`src/rtl/mem_stage_lsu.sv`:
```
// MEM-stage load/store unit: req/ack data-memory access, lane steering, load extension.
// Define LSU_TIMEOUT_EN to abort accesses that see no DM_ACK within TIMEOUT wait cycles.
module mem_stage_lsu #(
  parameter int TIMEOUT = 15,
  parameter int CNT_W   = 4
) (
  input  logic        CLK,
  input  logic        RESET,
  input  logic [5:0]  MEM_Opcode,
  input  logic        MEM_MemRead,
  input  logic        MEM_MemWrite,
  input  logic [31:0] MEM_ALU_RESULT,
  input  logic [31:0] MEM_RT_DATA,
  output logic        DM_REQ,
  output logic        DM_WE,
  output logic [31:0] DM_ADDR,
  output logic [3:0]  DM_BE,
  output logic [31:0] DM_WDATA,
  input  logic        DM_ACK,
  input  logic [31:0] DM_RDATA,
  output logic [31:0] MEM_RD_DATA,
  output logic        MEM_Stall,
  output logic        MEM_Addr_Err,
  output logic        MEM_Bus_Err
);

  typedef enum logic [1:0] {IDLE, WAIT, DONE} state_t;

  state_t state_q, state_d;

  logic op_lb, op_lh, op_lw, op_lbu;
  logic op_lhu, op_sb, op_sh, op_sw;
  logic known, is_store, is_byte;
  logic is_half, is_word, acc, mis, go;
  logic tmo;
  logic [1:0]  a_lo;
  logic [3:0]  be_d;
  logic [31:0] wdata_d;
  logic [31:0] lane, fmt;
  logic [31:0] rd_q;
  logic [1:0]  off_q;
  logic        kb_q, kh_q, kw_q, sext_q;

  if (TIMEOUT >= (1 << CNT_W)) begin : g_bad_cnt_w
    $error("CNT_W too narrow for TIMEOUT");
  end

  assign a_lo   = MEM_ALU_RESULT[1:0];
  assign op_lb  = MEM_Opcode == 6'h20;
  assign op_lh  = MEM_Opcode == 6'h21;
  assign op_lw  = MEM_Opcode == 6'h23;
  assign op_lbu = MEM_Opcode == 6'h24;
  assign op_lhu = MEM_Opcode == 6'h25;
  assign op_sb  = MEM_Opcode == 6'h28;
  assign op_sh  = MEM_Opcode == 6'h29;
  assign op_sw  = MEM_Opcode == 6'h2B;

  assign is_store = op_sb | op_sh | op_sw;
  assign is_byte  = op_lb | op_lbu | op_sb;
  assign is_half  = op_lh | op_lhu | op_sh;
  assign is_word  = op_lw | op_sw;
  assign known    = is_byte | is_half | is_word;
  assign acc      = known & (MEM_MemRead | MEM_MemWrite);
  assign mis      = (is_half & a_lo[0])
                  | (is_word & |a_lo);

  // Reset gates the handshake so a held EX/MEM access cannot stall
  assign go = RESET & (state_q == IDLE) & acc & ~mis;

  assign MEM_Addr_Err = RESET & (state_q == IDLE)
                      & acc & mis;
  assign MEM_Stall    = go | (state_q == WAIT);
  assign DM_REQ       = state_q == WAIT;
  assign MEM_RD_DATA  = (state_q == DONE) ? rd_q : '0;

  always_comb begin
    be_d    = 4'b1111;
    wdata_d = MEM_RT_DATA;
    unique case (1'b1)
      is_byte: begin
        be_d    = 4'b0001 << a_lo;
        wdata_d = {4{MEM_RT_DATA[7:0]}};
      end
      is_half: begin
        be_d    = a_lo[1] ? 4'b1100 : 4'b0011;
        wdata_d = {2{MEM_RT_DATA[15:0]}};
      end
      default: ;
    endcase
  end

  assign lane = DM_RDATA >> {off_q, 3'b000};

  always_comb begin
    fmt = '0;
    unique case (1'b1)
      kb_q: fmt = {{24{sext_q & lane[7]}},
                   lane[7:0]};
      kh_q: fmt = {{16{sext_q & lane[15]}},
                   lane[15:0]};
      kw_q: fmt = lane;
      default: ;
    endcase
  end

  always_comb begin
    state_d = state_q;
    unique case (state_q)
      IDLE: if (go) state_d = WAIT;
      WAIT: if (DM_ACK | tmo) state_d = DONE;
      DONE: state_d = IDLE;
      default: state_d = IDLE;
    endcase
  end

  always_ff @(posedge CLK or negedge RESET) begin
    if (!RESET) begin
      state_q  <= IDLE;
      DM_WE    <= 1'b0;
      DM_ADDR  <= '0;
      DM_BE    <= '0;
      DM_WDATA <= '0;
      off_q    <= '0;
      kb_q     <= 1'b0;
      kh_q     <= 1'b0;
      kw_q     <= 1'b0;
      sext_q   <= 1'b0;
      rd_q     <= '0;
    end else begin
      state_q <= state_d;
      if (go) begin
        DM_WE    <= is_store;
        DM_ADDR  <= {MEM_ALU_RESULT[31:2], 2'b00};
        DM_BE    <= be_d;
        DM_WDATA <= wdata_d;
        off_q    <= a_lo;
        kb_q     <= is_byte & ~is_store;
        kh_q     <= is_half & ~is_store;
        kw_q     <= op_lw;
        sext_q   <= op_lb | op_lh;
      end
      if (state_q == WAIT) begin
        if (DM_ACK) rd_q <= fmt;
        else if (tmo) rd_q <= '0;
      end
    end
  end

`ifdef LSU_TIMEOUT_EN
  logic [CNT_W-1:0] cnt_q;
  logic             berr_q;

  assign tmo = (state_q == WAIT) & ~DM_ACK
             & (cnt_q == CNT_W'(TIMEOUT - 1));
  assign MEM_Bus_Err = berr_q;

  // Counts WAIT cycles without ACK; the error pulse lands in DONE
  always_ff @(posedge CLK or negedge RESET) begin
    if (!RESET) begin
      cnt_q  <= '0;
      berr_q <= 1'b0;
    end else begin
      berr_q <= tmo;
      if (state_q != WAIT) cnt_q <= '0;
      else if (!DM_ACK) cnt_q <= cnt_q + 1'b1;
    end
  end
`else
  assign tmo         = 1'b0;
  assign MEM_Bus_Err = 1'b0;
`endif

endmodule

```
`config.mk`:
```
export PLATFORM = asap7
export DESIGN_NAME = mem_stage_lsu
export DESIGN_NICKNAME = d
export VERILOG_FILES = /design/src/rtl/mem_stage_lsu.sv
export SDC_FILE = /design/constraint.sdc
export NUM_CORES = 1
export LEC_CHECK = 0
export BUFFER_PORTS_ARGS = -buffer_cell BUFx4_ASAP7_75t_R
export CAP_MARGIN = 30
export CORE_ASPECT_RATIO = 1.75
export CORE_MARGIN = 1
export CORE_UTILIZATION = 45
export CORNER = TC
export DETAILED_ROUTE_END_ITERATION = 10
export PLACE_DENSITY = 0.74
export SYNTH_ARGS = -nofsm -noshare
export SYNTH_HDL_FRONTEND = slang
export SYNTH_SLANG_ARGS = --single-unit
```
`constraint.sdc`:
```
# times in ps, capacitances in fF
create_clock -name CLK -period 350 [get_ports CLK]
set_clock_uncertainty 20 [all_clocks]
set_input_delay 17.5 -clock CLK [delete_from_list [all_inputs] [get_ports CLK]]
set_output_delay 17.5 -clock CLK [all_outputs]
set_load 5 [all_outputs]
```
`asap7_excerpts/config.mk`:
```
# Excerpt of asap7/config.mk
# A value set with ?= is a default, which the design's own settings replace.
export DONT_USE_CELLS          = *x1p*_ASAP7* *xp*_ASAP7*
export DONT_USE_CELLS          += SDF* ICG*
export IO_PLACER_H             ?= M4
export IO_PLACER_V             ?= M5
export MIN_ROUTING_LAYER       ?= M2
export MIN_CLK_ROUTING_LAYER   ?= M4
export MAX_ROUTING_LAYER       ?= M7
```
`asap7_excerpts/tech.lef`:
```
# Excerpt of asap7/lef/asap7_tech_1x_201209.lef
LAYER M2
  TYPE ROUTING ;
  DIRECTION HORIZONTAL ;
  WIDTH 0.018 ;
  PITCH 0.045 0.036 ;
END M2
LAYER M3
  TYPE ROUTING ;
  DIRECTION VERTICAL ;
  PITCH 0.036 ;
  WIDTH 0.018 ;
END M3
LAYER M4
  TYPE ROUTING ;
  DIRECTION HORIZONTAL ;
  PITCH 0.048 ;
  WIDTH 0.024 ;
END M4
LAYER M5
  TYPE ROUTING ;
  DIRECTION VERTICAL ;
  PITCH 0.048 ;
  WIDTH 0.024 ;
END M5
LAYER M6
  TYPE ROUTING ;
  DIRECTION HORIZONTAL ;
  PITCH 0.064 ;
  WIDTH 0.032 ;
END M6
LAYER M7
  TYPE ROUTING ;
  DIRECTION VERTICAL ;
  PITCH 0.064 ;
  WIDTH 0.032 ;
  TYPE ROUTING ;
  DIRECTION VERTICAL ;
END M7
# Excerpt of asap7/lef/asap7sc7p5t_28_R_1x_220121a.lef
SITE asap7sc7p5t
  CLASS CORE ;
  SIZE 0.054 BY 0.270 ;
END asap7sc7p5t
```
`asap7_excerpts/setRC.tcl`:
```
# Excerpt of asap7/setRC.tcl
# kohm/um and fF/um, for estimates until the routed wires are extracted.
set_layer_rc -layer M2 -resistance 4.62311E-02 -capacitance 1.84542E-01
set_layer_rc -layer M3 -resistance 3.63251E-02 -capacitance 1.53955E-01
set_layer_rc -layer M4 -resistance 2.03083E-02 -capacitance 1.89434E-01
set_layer_rc -layer M5 -resistance 1.93005E-02 -capacitance 1.71593E-01
set_layer_rc -layer M6 -resistance 1.18619E-02 -capacitance 1.76146E-01
set_layer_rc -layer M7 -resistance 1.25311E-02 -capacitance 1.47030E-01
set_wire_rc -signal -resistance 3.23151E-02 -capacitance 1.73323E-01
set_wire_rc -clock -resistance 5.13971E-02 -capacitance 1.44549E-01
```
`asap7_excerpts/cells.lib`:
```
/* Parts of the Liberty data used for synthesis and timing (excerpt, values as in the source). It
   holds, for a selection of cell families, the type with the most total area after synthesis of run
   1. It also covers part of the worst setup path after synthesis of run 1. Some of that path's arcs
   have their delay table, in full. Where several tables fit an arc's edges, the slowest sets its
   delay; tables that set no delay on this path are left out. Further tables are examples, with
   their first few index points only. All files have the units and conditions of the first. Other
   cells, attributes and tables are omitted. */
/* asap7/lib/NLDM/asap7sc7p5t_AO_RVT_TT_nldm_211120.lib.gz */
library (asap7sc7p5t_AO_RVT_TT_nldm_211120) {
  delay_model : table_lookup;
  capacitive_load_unit (1,ff);
  leakage_power_unit : "1pW";
  time_unit : "1ps";
  voltage_unit : "1V";
  nom_temperature : 25;
  nom_voltage : 0.7;
  operating_conditions (PVT_0P7V_25C) {
    process : 1;
    temperature : 25;
    voltage : 0.7;
  }
  lu_table_template (delay_template_7x7_x1) {
    variable_1 : input_net_transition;
    variable_2 : total_output_net_capacitance;
  }
  cell (AO21x1_ASAP7_75t_R) {
    area : 0.08748;
    leakage_power () {
      value : 121.333;
    }
    pin (Y) {
      direction : output;
      function : "(A1 * A2) + (B)";
    }
    pin (A1) {
      direction : input;
      capacitance : 0.556025;
    }
    pin (A2) {
      direction : input;
      capacitance : 0.57002;
    }
    pin (B) {
      direction : input;
      capacitance : 0.570737;
    }
  }
  cell (AO222x2_ASAP7_75t_R) {
    area : 0.17496;
    pin (Y) {
      direction : output;
      function : "(A1 * A2) + (B1 * B2) + (C1 * C2)";
      timing () {
        related_pin : "B2";
        timing_sense : positive_unate;
        timing_type : combinational;
        when : "(A1 * !A2 * B1 * !C1 * !C2)";
        cell_rise (delay_template_7x7_x1) {
          index_1 ("5, 10, 20, 40, 80, 160, 320");
          index_2 ("1.44, 2.88, 5.76, 11.52, 23.04, 46.08, 92.16");
          values ( \
            "25.2302, 29.2086, 35.9012, 47.9331, 71.0044, 116.692, 207.885", \
            "26.4356, 30.4217, 37.1159, 49.1456, 72.214, 117.914, 209.101", \
            "28.7256, 32.6947, 39.3944, 51.4325, 74.503, 120.204, 211.395", \
            "33.199, 37.1763, 43.9052, 55.9642, 79.0529, 124.754, 215.946", \
            "40.0289, 44.1564, 51.0137, 63.16, 86.3151, 132.007, 223.209", \
            "49.9248, 54.3388, 61.3623, 73.6535, 96.8677, 142.706, 233.98", \
            "62.5515, 67.3508, 74.9111, 87.5021, 110.793, 156.678, 247.798" \
          );
        }
      }
    }
    pin (A1) {
      direction : input;
      capacitance : 0.547959;
    }
    pin (A2) {
      direction : input;
      capacitance : 0.514666;
    }
    pin (B1) {
      direction : input;
      capacitance : 0.544398;
    }
    pin (B2) {
      direction : input;
      capacitance : 0.499046;
    }
    pin (C1) {
      direction : input;
      capacitance : 0.589144;
    }
    pin (C2) {
      direction : input;
      capacitance : 0.545787;
    }
  }
}
/* asap7/lib/NLDM/asap7sc7p5t_INVBUF_RVT_TT_nldm_220122.lib.gz */
library (asap7sc7p5t_INVBUF_RVT_TT_nldm_211120) {
  lu_table_template (delay_template_7x7_x1) {
    variable_1 : input_net_transition;
    variable_2 : total_output_net_capacitance;
  }
  cell (BUFx2_ASAP7_75t_R) {
    area : 0.0729;
    pin (Y) {
      direction : output;
      function : "A";
      timing () {
        related_pin : "A";
        timing_sense : positive_unate;
        timing_type : combinational;
        cell_rise (delay_template_7x7_x1) {
          index_1 ("5, 10, 20, 40, 80, 160, 320");
          index_2 ("1.44, 2.88, 5.76, 11.52, 23.04, 46.08, 92.16");
          values ( \
            "17.1391, 20.4947, 26.5415, 38.1179, 60.9729, 106.576, 197.685", \
            "18.9382, 22.2233, 28.3809, 39.8884, 62.7182, 108.327, 199.436", \
            "22.2077, 25.515, 31.5351, 43.0399, 65.9169, 111.526, 202.637", \
            "27.6291, 31.04, 37.1229, 48.6769, 71.4952, 117.088, 208.215", \
            "34.9755, 38.488, 44.615, 56.2311, 79.1033, 124.755, 215.846", \
            "44.65, 48.4698, 54.6971, 66.3408, 89.2373, 135.164, 226.117", \
            "56.8816, 61.3067, 67.9985, 79.7046, 102.412, 148.057, 239.265" \
          );
        }
      }
    }
    pin (A) {
      direction : input;
      capacitance : 0.534279;
    }
  }
  cell (INVx1_ASAP7_75t_R) {
    area : 0.04374;
    leakage_power () {
      value : 51.1588;
    }
    pin (Y) {
      direction : output;
      function : "!A";
    }
    pin (A) {
      direction : input;
      capacitance : 0.619928;
    }
  }
  cell (INVx2_ASAP7_75t_R) {
    area : 0.05832;
    pin (Y) {
      direction : output;
      function : "!A";
      timing () {
        related_pin : "A";
        timing_sense : negative_unate;
        timing_type : combinational;
        cell_fall (delay_template_7x7_x1) {
          index_1 ("5, 10, 20, 40, 80, 160, 320");
          index_2 ("1.44, 2.88, 5.76, 11.52, 23.04, 46.08, 92.16");
          values ( \
            "5.72438, 8.12161, 12.8499, 22.1735, 40.862, 78.2716, 153.012", \
            "7.30973, 9.83937, 14.5092, 23.8839, 42.5137, 79.938, 154.639", \
            "9.59509, 12.9774, 18.1067, 27.4291, 46.1422, 83.5147, 158.124", \
            "12.5998, 17.2747, 24.2315, 34.7631, 53.3924, 90.5851, 165.239", \
            "16.4394, 22.9061, 32.6405, 46.77, 67.9027, 104.956, 179.416", \
            "21.1929, 30.1373, 43.4081, 62.7872, 91.71, 134.283, 208.809", \
            "26.7563, 38.9331, 57.5861, 84.5454, 124.127, 182.486, 267.653" \
          );
        }
      }
    }
    pin (A) {
      direction : input;
      capacitance : 1.19281;
    }
  }
}
/* asap7/lib/NLDM/asap7sc7p5t_OA_RVT_TT_nldm_211120.lib.gz */
library (asap7sc7p5t_OA_RVT_TT_nldm_211120) {
  cell (OA21x2_ASAP7_75t_R) {
    area : 0.10206;
    leakage_power () {
      value : 177.822;
    }
    pin (Y) {
      direction : output;
      function : "(A1 * B) + (A2 * B)";
    }
    pin (A1) {
      direction : input;
      capacitance : 0.554684;
    }
    pin (A2) {
      direction : input;
      capacitance : 0.584891;
    }
    pin (B) {
      direction : input;
      capacitance : 0.572654;
    }
  }
}
/* asap7/lib/NLDM/asap7sc7p5t_SEQ_RVT_TT_nldm_220123.lib */
library (asap7sc7p5t_SEQ_RVT_TT_nldm_220123) {
  power_lut_template (passive_power_template_7x1) {
    variable_1 : input_transition_time;
  }
  cell (DFFASRHQNx1_ASAP7_75t_R) {
    area : 0.37908;
    leakage_power () {
      value : 288.555;
    }
    pin (QN) {
      direction : output;
      function : "IQN";
    }
    pin (CLK) {
      direction : input;
      capacitance : 0.462899;
      internal_power () {
        when : "(!D * !RESETN * !SETN * !QN)";
        rise_power (passive_power_template_7x1) {
          index_1 ("5, 10");
          values ( \
            "0.267014, 0.264108" \
          );
        }
      }
    }
    pin (D) {
      direction : input;
      capacitance : 0.561679;
    }
    pin (RESETN) {
      direction : input;
      capacitance : 0.73979;
    }
    pin (SETN) {
      direction : input;
      capacitance : 1.07945;
    }
    ff (IQN,IQNN) {
      clear : "!SETN";
      clocked_on : "CLK";
      next_state : "!D";
      preset : "!RESETN";
    }
  }
}
/* asap7/lib/NLDM/asap7sc7p5t_SIMPLE_RVT_TT_nldm_211120.lib.gz */
library (asap7sc7p5t_SIMPLE_RVT_TT_nldm_211120) {
  cell (AND3x1_ASAP7_75t_R) {
    area : 0.08748;
    leakage_power () {
      value : 100.76;
    }
    pin (Y) {
      direction : output;
      function : "(A * B * C)";
    }
    pin (A) {
      direction : input;
      capacitance : 0.589755;
    }
    pin (B) {
      direction : input;
      capacitance : 0.553015;
    }
    pin (C) {
      direction : input;
      capacitance : 0.55229;
    }
  }
}
```
Word level (Yosys, flattened, before mapping)
Cells that the tools add are included.

Memories kept: 0. Bits in writable memories: 0. Output and inout bits: 105. Bits of input ports: 107. Logic and storage cells: 64. Flip-flop bits (word level): 107. Bits in read-only memories: 0. Latch bits: 0.

Multipliers: 0. Add/sub/neg operators: 0. Reduce and logical (&&, ||, !) cells: 4. Bitwise gates (word level): 26. Equality and inequality tests: 12. Div/mod/pow operators: 0. Muxes and demuxes: 9. Shift-type cells: 2. Order comparisons: 0.

Operators by type and width (number): $pmux W32 S3 (1); $mux W32 (2); $pmux W32 S2 (1); $eq A6 B6 Y1 const B (8); $shr A32 B5 Y32 (1); $or A1 B1 Y1 (13); $and A1 B1 Y1 (11); $pmux W4 S2 (1); $mux W2 (2); $mux W4 (1); $pmux W2 S2 (1); $reduce_and A2 Y1 (2); $shl A1 B2 Y4 const A (1); $eq A2 B1 Y1 const B (1); $eq A2 B2 Y1 const B (1); $logic_not A2 Y1 (1); $ne A2 B1 Y1 const B (1); $ne A2 B2 Y1 const B (1); $not A1 Y1 (2); $reduce_or A2 Y1 (1).

Logic depth before layout (Yosys ltp)
Gate-level depths: netlist of run 1.

Depth after elaboration: 10. Gate-level depth with buffers: 8.

Worst setup path after synthesis of run 1
OpenSTA, ideal clock, no wires.

Path kind: reg2reg. Start point: reg state_q[1]. End point: reg rd_q[29]. Path buffers: 2. Arrival time: 265.7 ps. Cell stages (with the launch flop): 8. Setup slack: 44.4 ps. Clock period less this slack: 305.6 ps. Path through: DFFASRHQNx1 > INVx2 > OR3x1 > BUFx3 > INVx2 > AND2x2 > BUFx2 > AO222x2.

Cells in the longest elaborated chain, start to end: 2.

Ends and longest elaborated chain: start, declared (RTL line 29) `state_t state_q, state_d;`; start signal, assigned (RTL line 130) `state_q <= state_d;`; $eq A2 B1 Y1 (RTL line 142) `if (state_q == WAIT) begin`; $reduce_and A2 Y1 (no line); end signal, assigned (RTL line 143) `if (DM_ACK) rd_q <= fmt;`; end, declared (RTL line 40) `logic [31:0] rd_q;`.

No other way between the ends. A chain may end at the register's enable or synchronous reset.

Worst setup path after layout of run 1
Start point: reg state_q[0]. End point: out MEM_Stall.

Cells in the longest elaborated chain, start to end: 5. Elaborated cells on any way between the ends: 6.

Ends and longest elaborated chain: $logic_not A2 Y1 (RTL line 68) `assign go = RESET & (state_q == IDLE) & acc & ~mis;`; $and A1 B1 Y1 (3 in series) (RTL line 68); $or A1 B1 Y1 * (RTL line 72) `assign MEM_Stall = go | (state_q == WAIT);`; end, declared (RTL line 22) `output logic MEM_Stall,`.

Mark *: on every way between the ends. The rest lies on a longest branch, timed or not.

Cells and area after synthesis of run 1, for the excerpt's cell types
Cells by type: DFFASRHQNx1 (number 107, total area 40.562 sq um); INVx1 (number 113, total area 4.943 sq um); AO21x1 (number 51, total area 4.461 sq um); AND3x1 (number 48, total area 4.199 sq um); OA21x2 (number 30, total area 3.062 sq um); BUFx2 (number 39, total area 2.843 sq um); AO222x2 (number 8, total area 1.400 sq um); INVx2 (number 3, total area 0.175 sq um); types not in the excerpt (25) (number 244, total area 26.900 sq um); total (number 643, total area 88.544 sq um).

Cell delays on the worst setup path before layout of run 1
OpenSTA, ideal clock, no wires.

Path kind: reg2reg. Clock arrival at the launching flip-flop: 0.0 ps.

Arcs: DFFASRHQNx1 (pins CLK->QN, edge in and out rise->rise, slew at the input 0.0 ps, fanout 4, load capacitance 3.26 fF, cell delay 65.1 ps); INVx2 (pins A->Y, edge in and out rise->fall, slew at the input 42.4 ps, fanout 10, load capacitance 6.07 fF, cell delay 25.3 ps); OR3x1 (pins A->Y, edge in and out fall->fall, slew at the input 29.0 ps, fanout 1, load capacitance 0.63 fF, cell delay 31.7 ps); BUFx3 (pins A->Y, edge in and out fall->fall, slew at the input 11.7 ps, fanout 9, load capacitance 5.78 fF, cell delay 25.0 ps); INVx2 (pins A->Y, edge in and out fall->rise, slew at the input 17.5 ps, fanout 10, load capacitance 8.39 fF, cell delay 25.0 ps); AND2x2 (pins B->Y, edge in and out rise->rise, slew at the input 39.2 ps, fanout 7, load capacitance 3.53 fF, cell delay 34.1 ps); BUFx2 (pins A->Y, edge in and out rise->rise, slew at the input 21.3 ps, fanout 10, load capacitance 5.56 fF, cell delay 31.5 ps); AO222x2 (pins B2->Y, edge in and out rise->rise, slew at the input 28.1 ps, fanout 1, load capacitance 0.56 fF, cell delay 28.1 ps).

Arrival time: 265.7 ps. Required time: 310.2 ps. Setup slack: 44.4 ps.

==> out/metrics.csv, run 1 <==
metric,value,unit
status,completed,
IO Port Bufs,208,
Tmin final,339.8,ps
FMAX,2943,MHz
latest clock arrival within the worst-skew pair,67,ps
final setup vio count,0,
"CTS clk-pin slew, worst paths",31,ps
max-cap violation count,0,
Worst R2R End,DM_WDATA[31]$_DFFE_PN0P_,
Sink Count,107,
Final ANT Viol Nets,0,
"Slew Viols, Final",0,
Worst Tran Pin Value,172.6,ps
CTS H-tree lvls,3,
final hold slack,1.767,ps
drt total wl,2.756,mm
R2R setup slack,12,ps
Synth top area share,0.4581,
vias in the first global route,7935,
Antenna Cells,0,
Syn Area/Cell,0.1377,µm²
endpoint class of the critical path,output port,
Initial DRC Count,270,
worst hold path type,in2async,
"Area growth, synth to finish",53.27,%
"Seq/Total Area, Yosys",0.4581,
LEAKAGE,108.7,nW
clock root buffer,BUFx4,
Tcrit/Tclk final,0.9708,
Peak supply drop,4.307,mV
placed inst area,116.1,µm²
drt wl/cell,2.088,µm
Crit Path Class,reg2out,
first-pass GRT wire length,4.163,mm
relative slew slack,0.4606,
DR pass1 iterations,4,
DR DRC count,0,
unrepaired setup endpoints after global routing,true,
Top Ports,212,
Crit path required time,313,ps
Clock Path Buffers,2,
Power Dens Cells,11540,mW/mm²
"area leader, netlist",DFFASRHQNx1,
M4 routed WL,327,µm
largest net degree at the start of global routing,104,
vias per inst,6.343,
Critical Path AT,302,ps
final RePlAce weighted congestion,0.5340,
routed vias,8373,
fraction of layout instances using a drive strength above 1,0.5059,
worst r2r src,state_q[0]$_DFFE_PN0P_,
Total GRT Usage,0.1256,
M2 WL,757,µm
Final nets,1287,
Initial Utilization,0.4580,
YS warnings,1,
fin area,135.7,µm²
final hold violations,0,
Die Area,259.1,µm²
die width,12.60,µm
area of the core,193.3,µm²
Detail Placement HPWL,1.817,mm
worst r2r path cells,9,
FP Rows,68,
GRT Residual Overflow,0,
CTS tree,done,
Area contributors post-synth,"DFFASRHQNx1, INVx1, AO21x1, AND3x1, AO221x1",
Mapped Cells,643,
Yosys reg bits,107,
cts bufs inserted,9,
post-synthesis cell type count,33,
Final Core Density,0.7020,
M3 routed WL,1.536,mm
CP startpoint kind,register,
Mapped Area,88.54,µm²
Die Height,20.56,µm
critical-path maximum fanout,7,
kinds of logic (layout without fill, tap and decap cells):
| family | count (synthesis) | after routing | synth area share |
|---|---|---|---|
| buf+inv | 168 | 601 | 0.1093 |
| simple gates | 155 | 155 | 0.1553 |
| other cells | 2 | 110 | 0.0009880 |
| flops | 107 | 107 | 0.4581 |
| compound gates | 211 | 211 | 0.2763 |
what timing repair did:
item / CTS / global route
resized for setup: 0 / 1
hold endpoints to repair: 211 / 14
hold buffers: 216 / 24
setup buffers: 0 / 2
setup endpoints to repair: 0 / 10
placed cells by master (no fill, tap or decap), drive strengths merged, types with 24 or more instances in the layout:
cell / count
TIEHI: 107
NAND2: 32
AND2: 29
AO221: 28
AND3: 48
NOR2: 24
BUF: 483
INV: 118
OA21: 30
DFFASRHQN: 107
AO21: 71
final cells by class:
cell class	count	area, µm²
clock buffers	13	1.677
clock inverters	2	0.1895
fillers	955	57.62
inverters	116	5.118
multi-input cells	366	38.27
flip-flops and latches	107	40.56
well taps	136	3.966
tie cells	110	4.811
repair buffers	470	41.12
through the flow:
| step | cells | TNS, ps | worst slack, ps | power [mW] |
|---|---|---|---|---|
| 2_1_floorplan | 751 | 0 | 44.44 | 1.041 |
| 3_5_place_dp | 1063 | 0 | 35.29 | 1.260 |
| 4_1_cts | 1294 | 0 | 4.690 | 1.543 |
| 5_1_grt | 1320 | -4.637 | -4.637 | 1.611 |
| 6_report | 1320 | 0 | 10.23 | 1.566 |
| 3_3_place_gp | 1063 | 0 | 35.48 | 1.254 |
Yosys cell counts, drive strengths merged:
library cell and number:
OR2 4, OR4 3, AOI211 1, AOI22 8
AO221 28, AOI21 9, AO211 1, TIELO 1
AND2 29, INV 116, AND3 48, OAI22 8
NAND2 32, OR3 11, OAI21 20, AND5 1
NOR2 24, DFFASRHQN 107, OA211 17, AO21 71
TIEHI 1, AND4 2, OA21 30, OR5 1
AO222 8, BUF 52, AO22 10
routing by layer:
layer  up-vias  share of wire  global-route usage
M6           0              0                   0
M2        4410           0.27              0.2313
M1        3136              -                   -
M3         694           0.56              0.2905
M5           0          0.049             0.04289
M4         133           0.12             0.04203
M7           -              0                   0
power by group:
group          switching (mW)  internal (mW)  total (mW)
sequential             0.0765          0.496       0.572
clock                   0.119         0.0928       0.212
combinational           0.386          0.395       0.782
worst max path at each step:
stage,start,end,slack [ps],depth (start not counted)
after floorplan,state_q[1]$_DFFE_PN0P_,rd_q[29]$_DFFE_PN0P_,44,7
after global placement,MEM_Opcode[2],DM_WDATA[25]$_DFFE_PN0P_,35,7
after detailed placement,state_q[0]$_DFFE_PN0P_,DM_BE[2]$_DFFE_PN0P_,35,6
after CTS,state_q[0]$_DFFE_PN0P_,MEM_Stall,5,6
after global routing,state_q[0]$_DFFE_PN0P_,MEM_Stall,-5,6
final,state_q[0]$_DFFE_PN0P_,MEM_Stall,10,6
critical path: stages (launching register included):
cell         delay (ps)
DFFASRHQNx1          64
OA211x2              46
NAND2x2              15
AO211x2              31
NAND2x2              18
OR2x2                29
BUFx4                31
state kept, by name, indices dropped and copies added, names as in the netlist:
signal    cells
DM_ADDR      30
DM_BE         4
DM_WDATA     32
DM_WE         1
kb_q          1
kh_q          1
kw_q          1
off_q         2
rd_q         32
sext_q        1
state_q       2
(Power assumes the default switching activity.)
==> inputs of run 2 (changes only) <==
--- a/config.mk
+++ b/config.mk
@@ -7,7 +7,7 @@
 export LEC_CHECK = 0
 export BUFFER_PORTS_ARGS = -buffer_cell BUFx4_ASAP7_75t_R
 export CAP_MARGIN = 30
-export CORE_ASPECT_RATIO = 1.75
+export CORE_ASPECT_RATIO = 1.5
 export CORE_MARGIN = 1
 export CORE_UTILIZATION = 45
 export CORNER = TC
==> run 2 against run 1 <==
  * Cell count grew 2.0%
  * Utilization is 1.2 points higher
  * Register-to-register slack worse by 4 ps
  * Via count rose by 2.0%
  * Combinational power rose by 0.5%
  * Worst hold slack lost 0.17 ps
==> out/metrics.csv, run 2 (synthesis gave the netlist of run 1 again) <==
metric,value,unit
status,completed,
Critical Path AT,306,ps
unrepaired setup endpoints after global routing,true,
clock root buffer,BUFx4,
Initial DRC Count,291,
Crit path required time,313,ps
hold path depth,5,
Tcrit/Tclk final,0.9825,
vias per inst,6.339,
routed vias,8538,
Power Dens Cells,11330,mW/mm²
GRT Residual Overflow,0,
FP Rows,63,
final setup vio count,0,
Initial Utilization,0.4569,
fraction of layout instances using a drive strength above 1,0.5201,
max-cap violation count,0,
Worst R2R End,DM_ADDR[29]$_DFFE_PN0P_,
critical-path maximum fanout,6,
placed instance count,1055,
"Area growth, synth to finish",56.32,%
Top Ports,212,
Finished Layout Cells,1347,
CTS H-tree lvls,3,
Tmin final,343.9,ps
Fin Setup TNS,0,ps
"Slew Viols, Final",0,
"CTS clk-pin slew, worst paths",33,ps
Clock Path Buffers,2,
fin area,138.4,µm²
die width,13.45,µm
R2R setup slack,8,ps
HP Start,MEM_Opcode[0],
latest clock arrival within the worst-skew pair,70,ps
DR pass1 iterations,7,
Top Registers,"DM_WDATA: 32 flops, rd_q: 32 flops, DM_ADDR: 30 flops",
drt wl/cell,2.005,µm
Final Core Density,0.7141,
endpoint class of the critical path,output port,
relative slew slack,0.6479,
Peak supply drop,3.906,mV
final hold violations,0,
final RePlAce weighted congestion,0.5523,
cts bufs inserted,9,
CP startpoint,state_q[0]$_DFFE_PN0P_,
"commonest cells after routing, fill and taps aside","BUFx2, BUFx4, INVx1",
Die Area,258.0,µm²
Final ANT Viol Nets,0,
area of the core,193.8,µm²
drt total wl,2.701,mm
CTS tree,done,
Sink Count,107,
IO Port Bufs,208,
FMAX,2908,MHz
vias in the first global route,8007,
Die Height,19.18,µm
placed inst area,115.8,µm²
LEAKAGE,111.8,nW
Worst Tran Pin Value,112.7,ps
largest net degree at the start of global routing,108,
Antenna Cells,0,
Total GRT Usage,0.1217,
total power,1.568,mW
first-pass GRT wire length,3.978,mm
"most common cell after layout, fill and taps aside",BUFx2,
worst r2r path cells,8,
worst hold path type,in2reg,
Filler Cells Inserted,920,
Crit Path Class,reg2out,
DR DRC count,0,
Worst Hold End,kb_q$_DFFE_PN0P_,
worst r2r src,state_q[0]$_DFFE_PN0P_,
Final nets,1323,
CP startpoint kind,register,
Detail Placement HPWL,1.731,mm
==> run 2: changes by cell type in the layout (fill, tap and decap cells not counted), moves of 2 or more <==
cell	change
BUFx10	-2
INVx6	+2
NAND2x1	+2
BUFx2	+28
BUFx6f	-2
BUFx3	+8
==> run 2: layer usage <==
metal	wire, µm	global-route usage	vias to the layer above
M1	-	-	3210
M2	768	0.2346	4532
M3	1513	0.2760	674
M4	296	0.03477	122
M5	123	0.04505	0
M6	0	0	0
M7	0	0	-
==> run 2: critical path: stages, from the launching register on <==
cell and delay [ps]:
DFFASRHQNx1 64, OA211x2 43, NAND2x1 17, AO211x2 37
NAND2x2 18, OR2x2 27, BUFx4 30
==> run 2: worst max-delay path by stage <==
| stage | slack [ps] | cells after the start | endpoint |
|---|---|---|---|
| detailed placement | 31 | 7 | DM_WDATA[12]$_DFFE_PN0P_ |
| global route | -6 | 6 | MEM_Stall |
| global placement | 33 | 7 | DM_WDATA[14]$_DFFE_PN0P_ |
| floorplan | 44 | 7 | rd_q[29]$_DFFE_PN0P_ |
| finish | 6 | 6 | MEM_Stall |
| CTS | 0.03 | 6 | MEM_Stall |
==> run 2: layout make-up <==
class	count	area [µm²]	share of cell area
sequential	107	40.56	0.2931
clock inverter	6	1.094	0.007901
clock buffer	10	1.123	0.008111
timing repair buffer	505	43.71	0.3158
multi-input combinational	367	38.32	0.2768
tap	126	3.674	0.02655
inverter	116	5.118	0.03697
tie	110	4.811	0.03476
==> run 2: timing repair <==
action	in CTS	in global routing
gates cloned	0	1
hold buffers	215	54
endpoints found under the hold margin	212	142
setup buffers	0	6
resized for setup	0	2
pin swaps	1	3
setup endpoints to repair	1	19
==> run 2: where the power goes <==
part	total, mW	switching, mW	internal [mW]
clock network	0.210	0.139	0.0711
registers	0.572	0.0768	0.495
logic	0.786	0.384	0.402
total	1.57	0.600	0.968
==> run 2: per-stage QoR <==
stage	hold WS, ps	setup slack [ps]
floorplan	-23.66	44.44
global placement	29.68	32.86
detailed placement	29.97	30.67
CTS	-24.58	0.02606
global route	-0.8937	-5.788
finish	1.602	6.139
==> inputs of run 3 (changes only) <==
--- a/config.mk
+++ b/config.mk
@@ -12,7 +12,7 @@
 export CORE_UTILIZATION = 45
 export CORNER = TC
 export DETAILED_ROUTE_END_ITERATION = 10
-export PLACE_DENSITY = 0.74
+export PLACE_DENSITY = 0.78
 export SYNTH_ARGS = -nofsm -noshare
 export SYNTH_HDL_FRONTEND = slang
 export SYNTH_SLANG_ARGS = --single-unit
==> run 3 against run 2 <==
  * Clock power hardly changed
  * First-iteration DRC count is 35% lower
  * Largest power group unchanged
  * Clock-buffer cell count stayed put
  * Critical path type is now reg2reg
  * Power is 0.31% higher
==> out/metrics.csv, run 3 (synthesis gave the netlist of run 1 again) <==
metric,value,unit
"commonest cells after routing, fill and taps aside","BUFx2, BUFx4, INVx1",
Final Worst Setup Slack,6.372,ps
Final ANT Viol Nets,0,
Tmin final,343.6,ps
Detail Placement HPWL,1.737,mm
max-cap violation count,0,
area of the core,193.8,µm²
pre-CTS WS,35.32,ps
die width,13.45,µm
R2R setup slack,6,ps
Final nets,1312,
Reg power frac,0.363,
hold path depth,4,
clock root buffer,BUFx4,
Initial DRC Count,190,
Worst Hold End,kw_q$_DFFE_PN0P_,
IO Port Bufs,208,
Sink Count,107,
CTS tree,done,
vias in the first global route,8143,
FP Rows,63,
DR pass1 iterations,4,
Peak supply drop,3.467,mV
Tcrit/Tclk final,0.9818,
GRT Residual Overflow,0,
HP Start,MEM_Opcode[1],
final RePlAce weighted congestion,0.5404,
Die Area,258.0,µm²
Top Ports,212,
DR DRC count,0,
first-pass GRT wire length,4.013,mm
Initial Utilization,0.4569,
"CTS clk-pin slew, worst paths",33,ps
Worst R2R End,DM_ADDR[11]$_DFFE_PN0P_,
"Area growth, synth to finish",56.05,%
Antenna Cells,0,
worst r2r path cells,7,
Die Height,19.18,µm
Crit path required time,383,ps
drt wl/cell,2.059,µm
"most common cell after layout, fill and taps aside",BUFx2,
Comb power frac,0.503,
latest clock arrival within the worst-skew pair,68,ps
routed vias,8554,
CTS H-tree lvls,3,
Pint,968.6,µW
Top Registers,"DM_WDATA: 32 flops, rd_q: 32 flops, DM_ADDR: 30 flops",
status,completed,
relative slew slack,0.5316,
final setup vio count,0,
Clock Path Buffers,2,
Sw Pwr,604.3,µW
Power Dens Cells,11380,mW/mm²
worst hold path type,in2reg,
Total GRT Usage,0.1226,
final hold violations,0,
Worst Tran Pin Value,149.9,ps
drt total wl,2.751,mm
vias per inst,6.403,
clock power share,0.134,
endpoint class of the critical path,register,
cts bufs inserted,9,
largest net degree at the start of global routing,74,
worst r2r src,state_q[0]$_DFFE_PN0P_,
critical-path maximum fanout,73,
Sw Ratio,0.3842,
"Slew Viols, Final",0,
FMAX,2910,MHz
Critical Path AT,377,ps
Crit Path Class,reg2reg,
LEAKAGE,111.5,nW
CP startpoint kind,register,
fraction of layout instances using a drive strength above 1,0.5157,
total power,1.573,mW
run 3: layer usage:
metal | track usage | wire length (µm) | vias up
M7 | 0 | 0 | -
M6 | 0 | 0 | 0
M4 | 0.04082 | 314 | 148
M2 | 0.2256 | 771 | 4531
M1 | - | - | 3187
M5 | 0.04297 | 145 | 0
M3 | 0.2842 | 1520 | 688
run 3: how the worst max path moves through the flow:
| stage | from | to | slack (ps) | cells past startpoint |
|---|---|---|---|---|
| 6_report | state_q[0]$_DFFE_PN0P_ | DM_ADDR[11]$_DFFE_PN0P_ | 6 | 7 |
| 5_1_grt | state_q[0]$_DFFE_PN0P_ | MEM_Stall | -2 | 6 |
| 4_1_cts | state_q[1]$_DFFE_PN0P_ | MEM_RD_DATA[17] | 3 | 6 |
| 3_5_place_dp | MEM_Opcode[2] | DM_WDATA[10]$_DFFE_PN0P_ | 35 | 7 |
| 3_3_place_gp | MEM_Opcode[2] | DM_WDATA[10]$_DFFE_PN0P_ | 36 | 7 |
| 2_1_floorplan | state_q[1]$_DFFE_PN0P_ | rd_q[29]$_DFFE_PN0P_ | 44 | 7 |
run 3: layout make-up:
class / instances / area, µm²
clock buffer: 10 / 1.123
clock inverter: 6 / 1.283
fill: 866 / 55.64
inverter: 116 / 5.118
multi-input combinational: 366 / 38.21
sequential: 107 / 40.56
tap: 126 / 3.674
tie: 110 / 4.811
timing repair buffer: 495 / 43.39
run 3: critical path, cell delays in order, from the launching register on:
cell	delay (ps)
DFFASRHQNx1	66
OA211x2	43
NAND2x1	16
AO211x2	31
BUFx6f	36
AND3x1	43
AO21x2	18
BUFx2	19
run 3: repair_timing:
item	in CTS	in global routing
pin swaps	1	1
setup endpoints to repair	1	17
setup buffers	1	2
hold buffers	218	44
hold endpoints to repair	137	33
gates resized for setup	0	0
run 3: power groups by stage:
stage / Sequential [mW] / Clock [mW] / Combinational (mW)
2_1_floorplan: 0.568 / 0 / 0.473
3_3_place_gp: 0.580 / 0 / 0.669
3_5_place_dp: 0.581 / 0 / 0.675
6_report: 0.572 / 0.210 / 0.791
5_1_grt: 0.578 / 0.220 / 0.818
4_1_cts: 0.570 / 0.208 / 0.758
run 3: metrics by stage:
step                      hold WS [ps]  std cells  cell area, µm²  setup TNS, ps  utilization
final                            2.966       1336           138.2              0       0.7129
after global placement           29.67       1054           116.0              0       0.5984
after detailed placement         29.97       1055           116.4              0       0.6006
after global routing           -0.7167       1336           138.2         -1.836       0.7129
after CTS                       -22.09       1290           134.8              0       0.6955
after floorplan                 -23.66        751           93.27              0            -
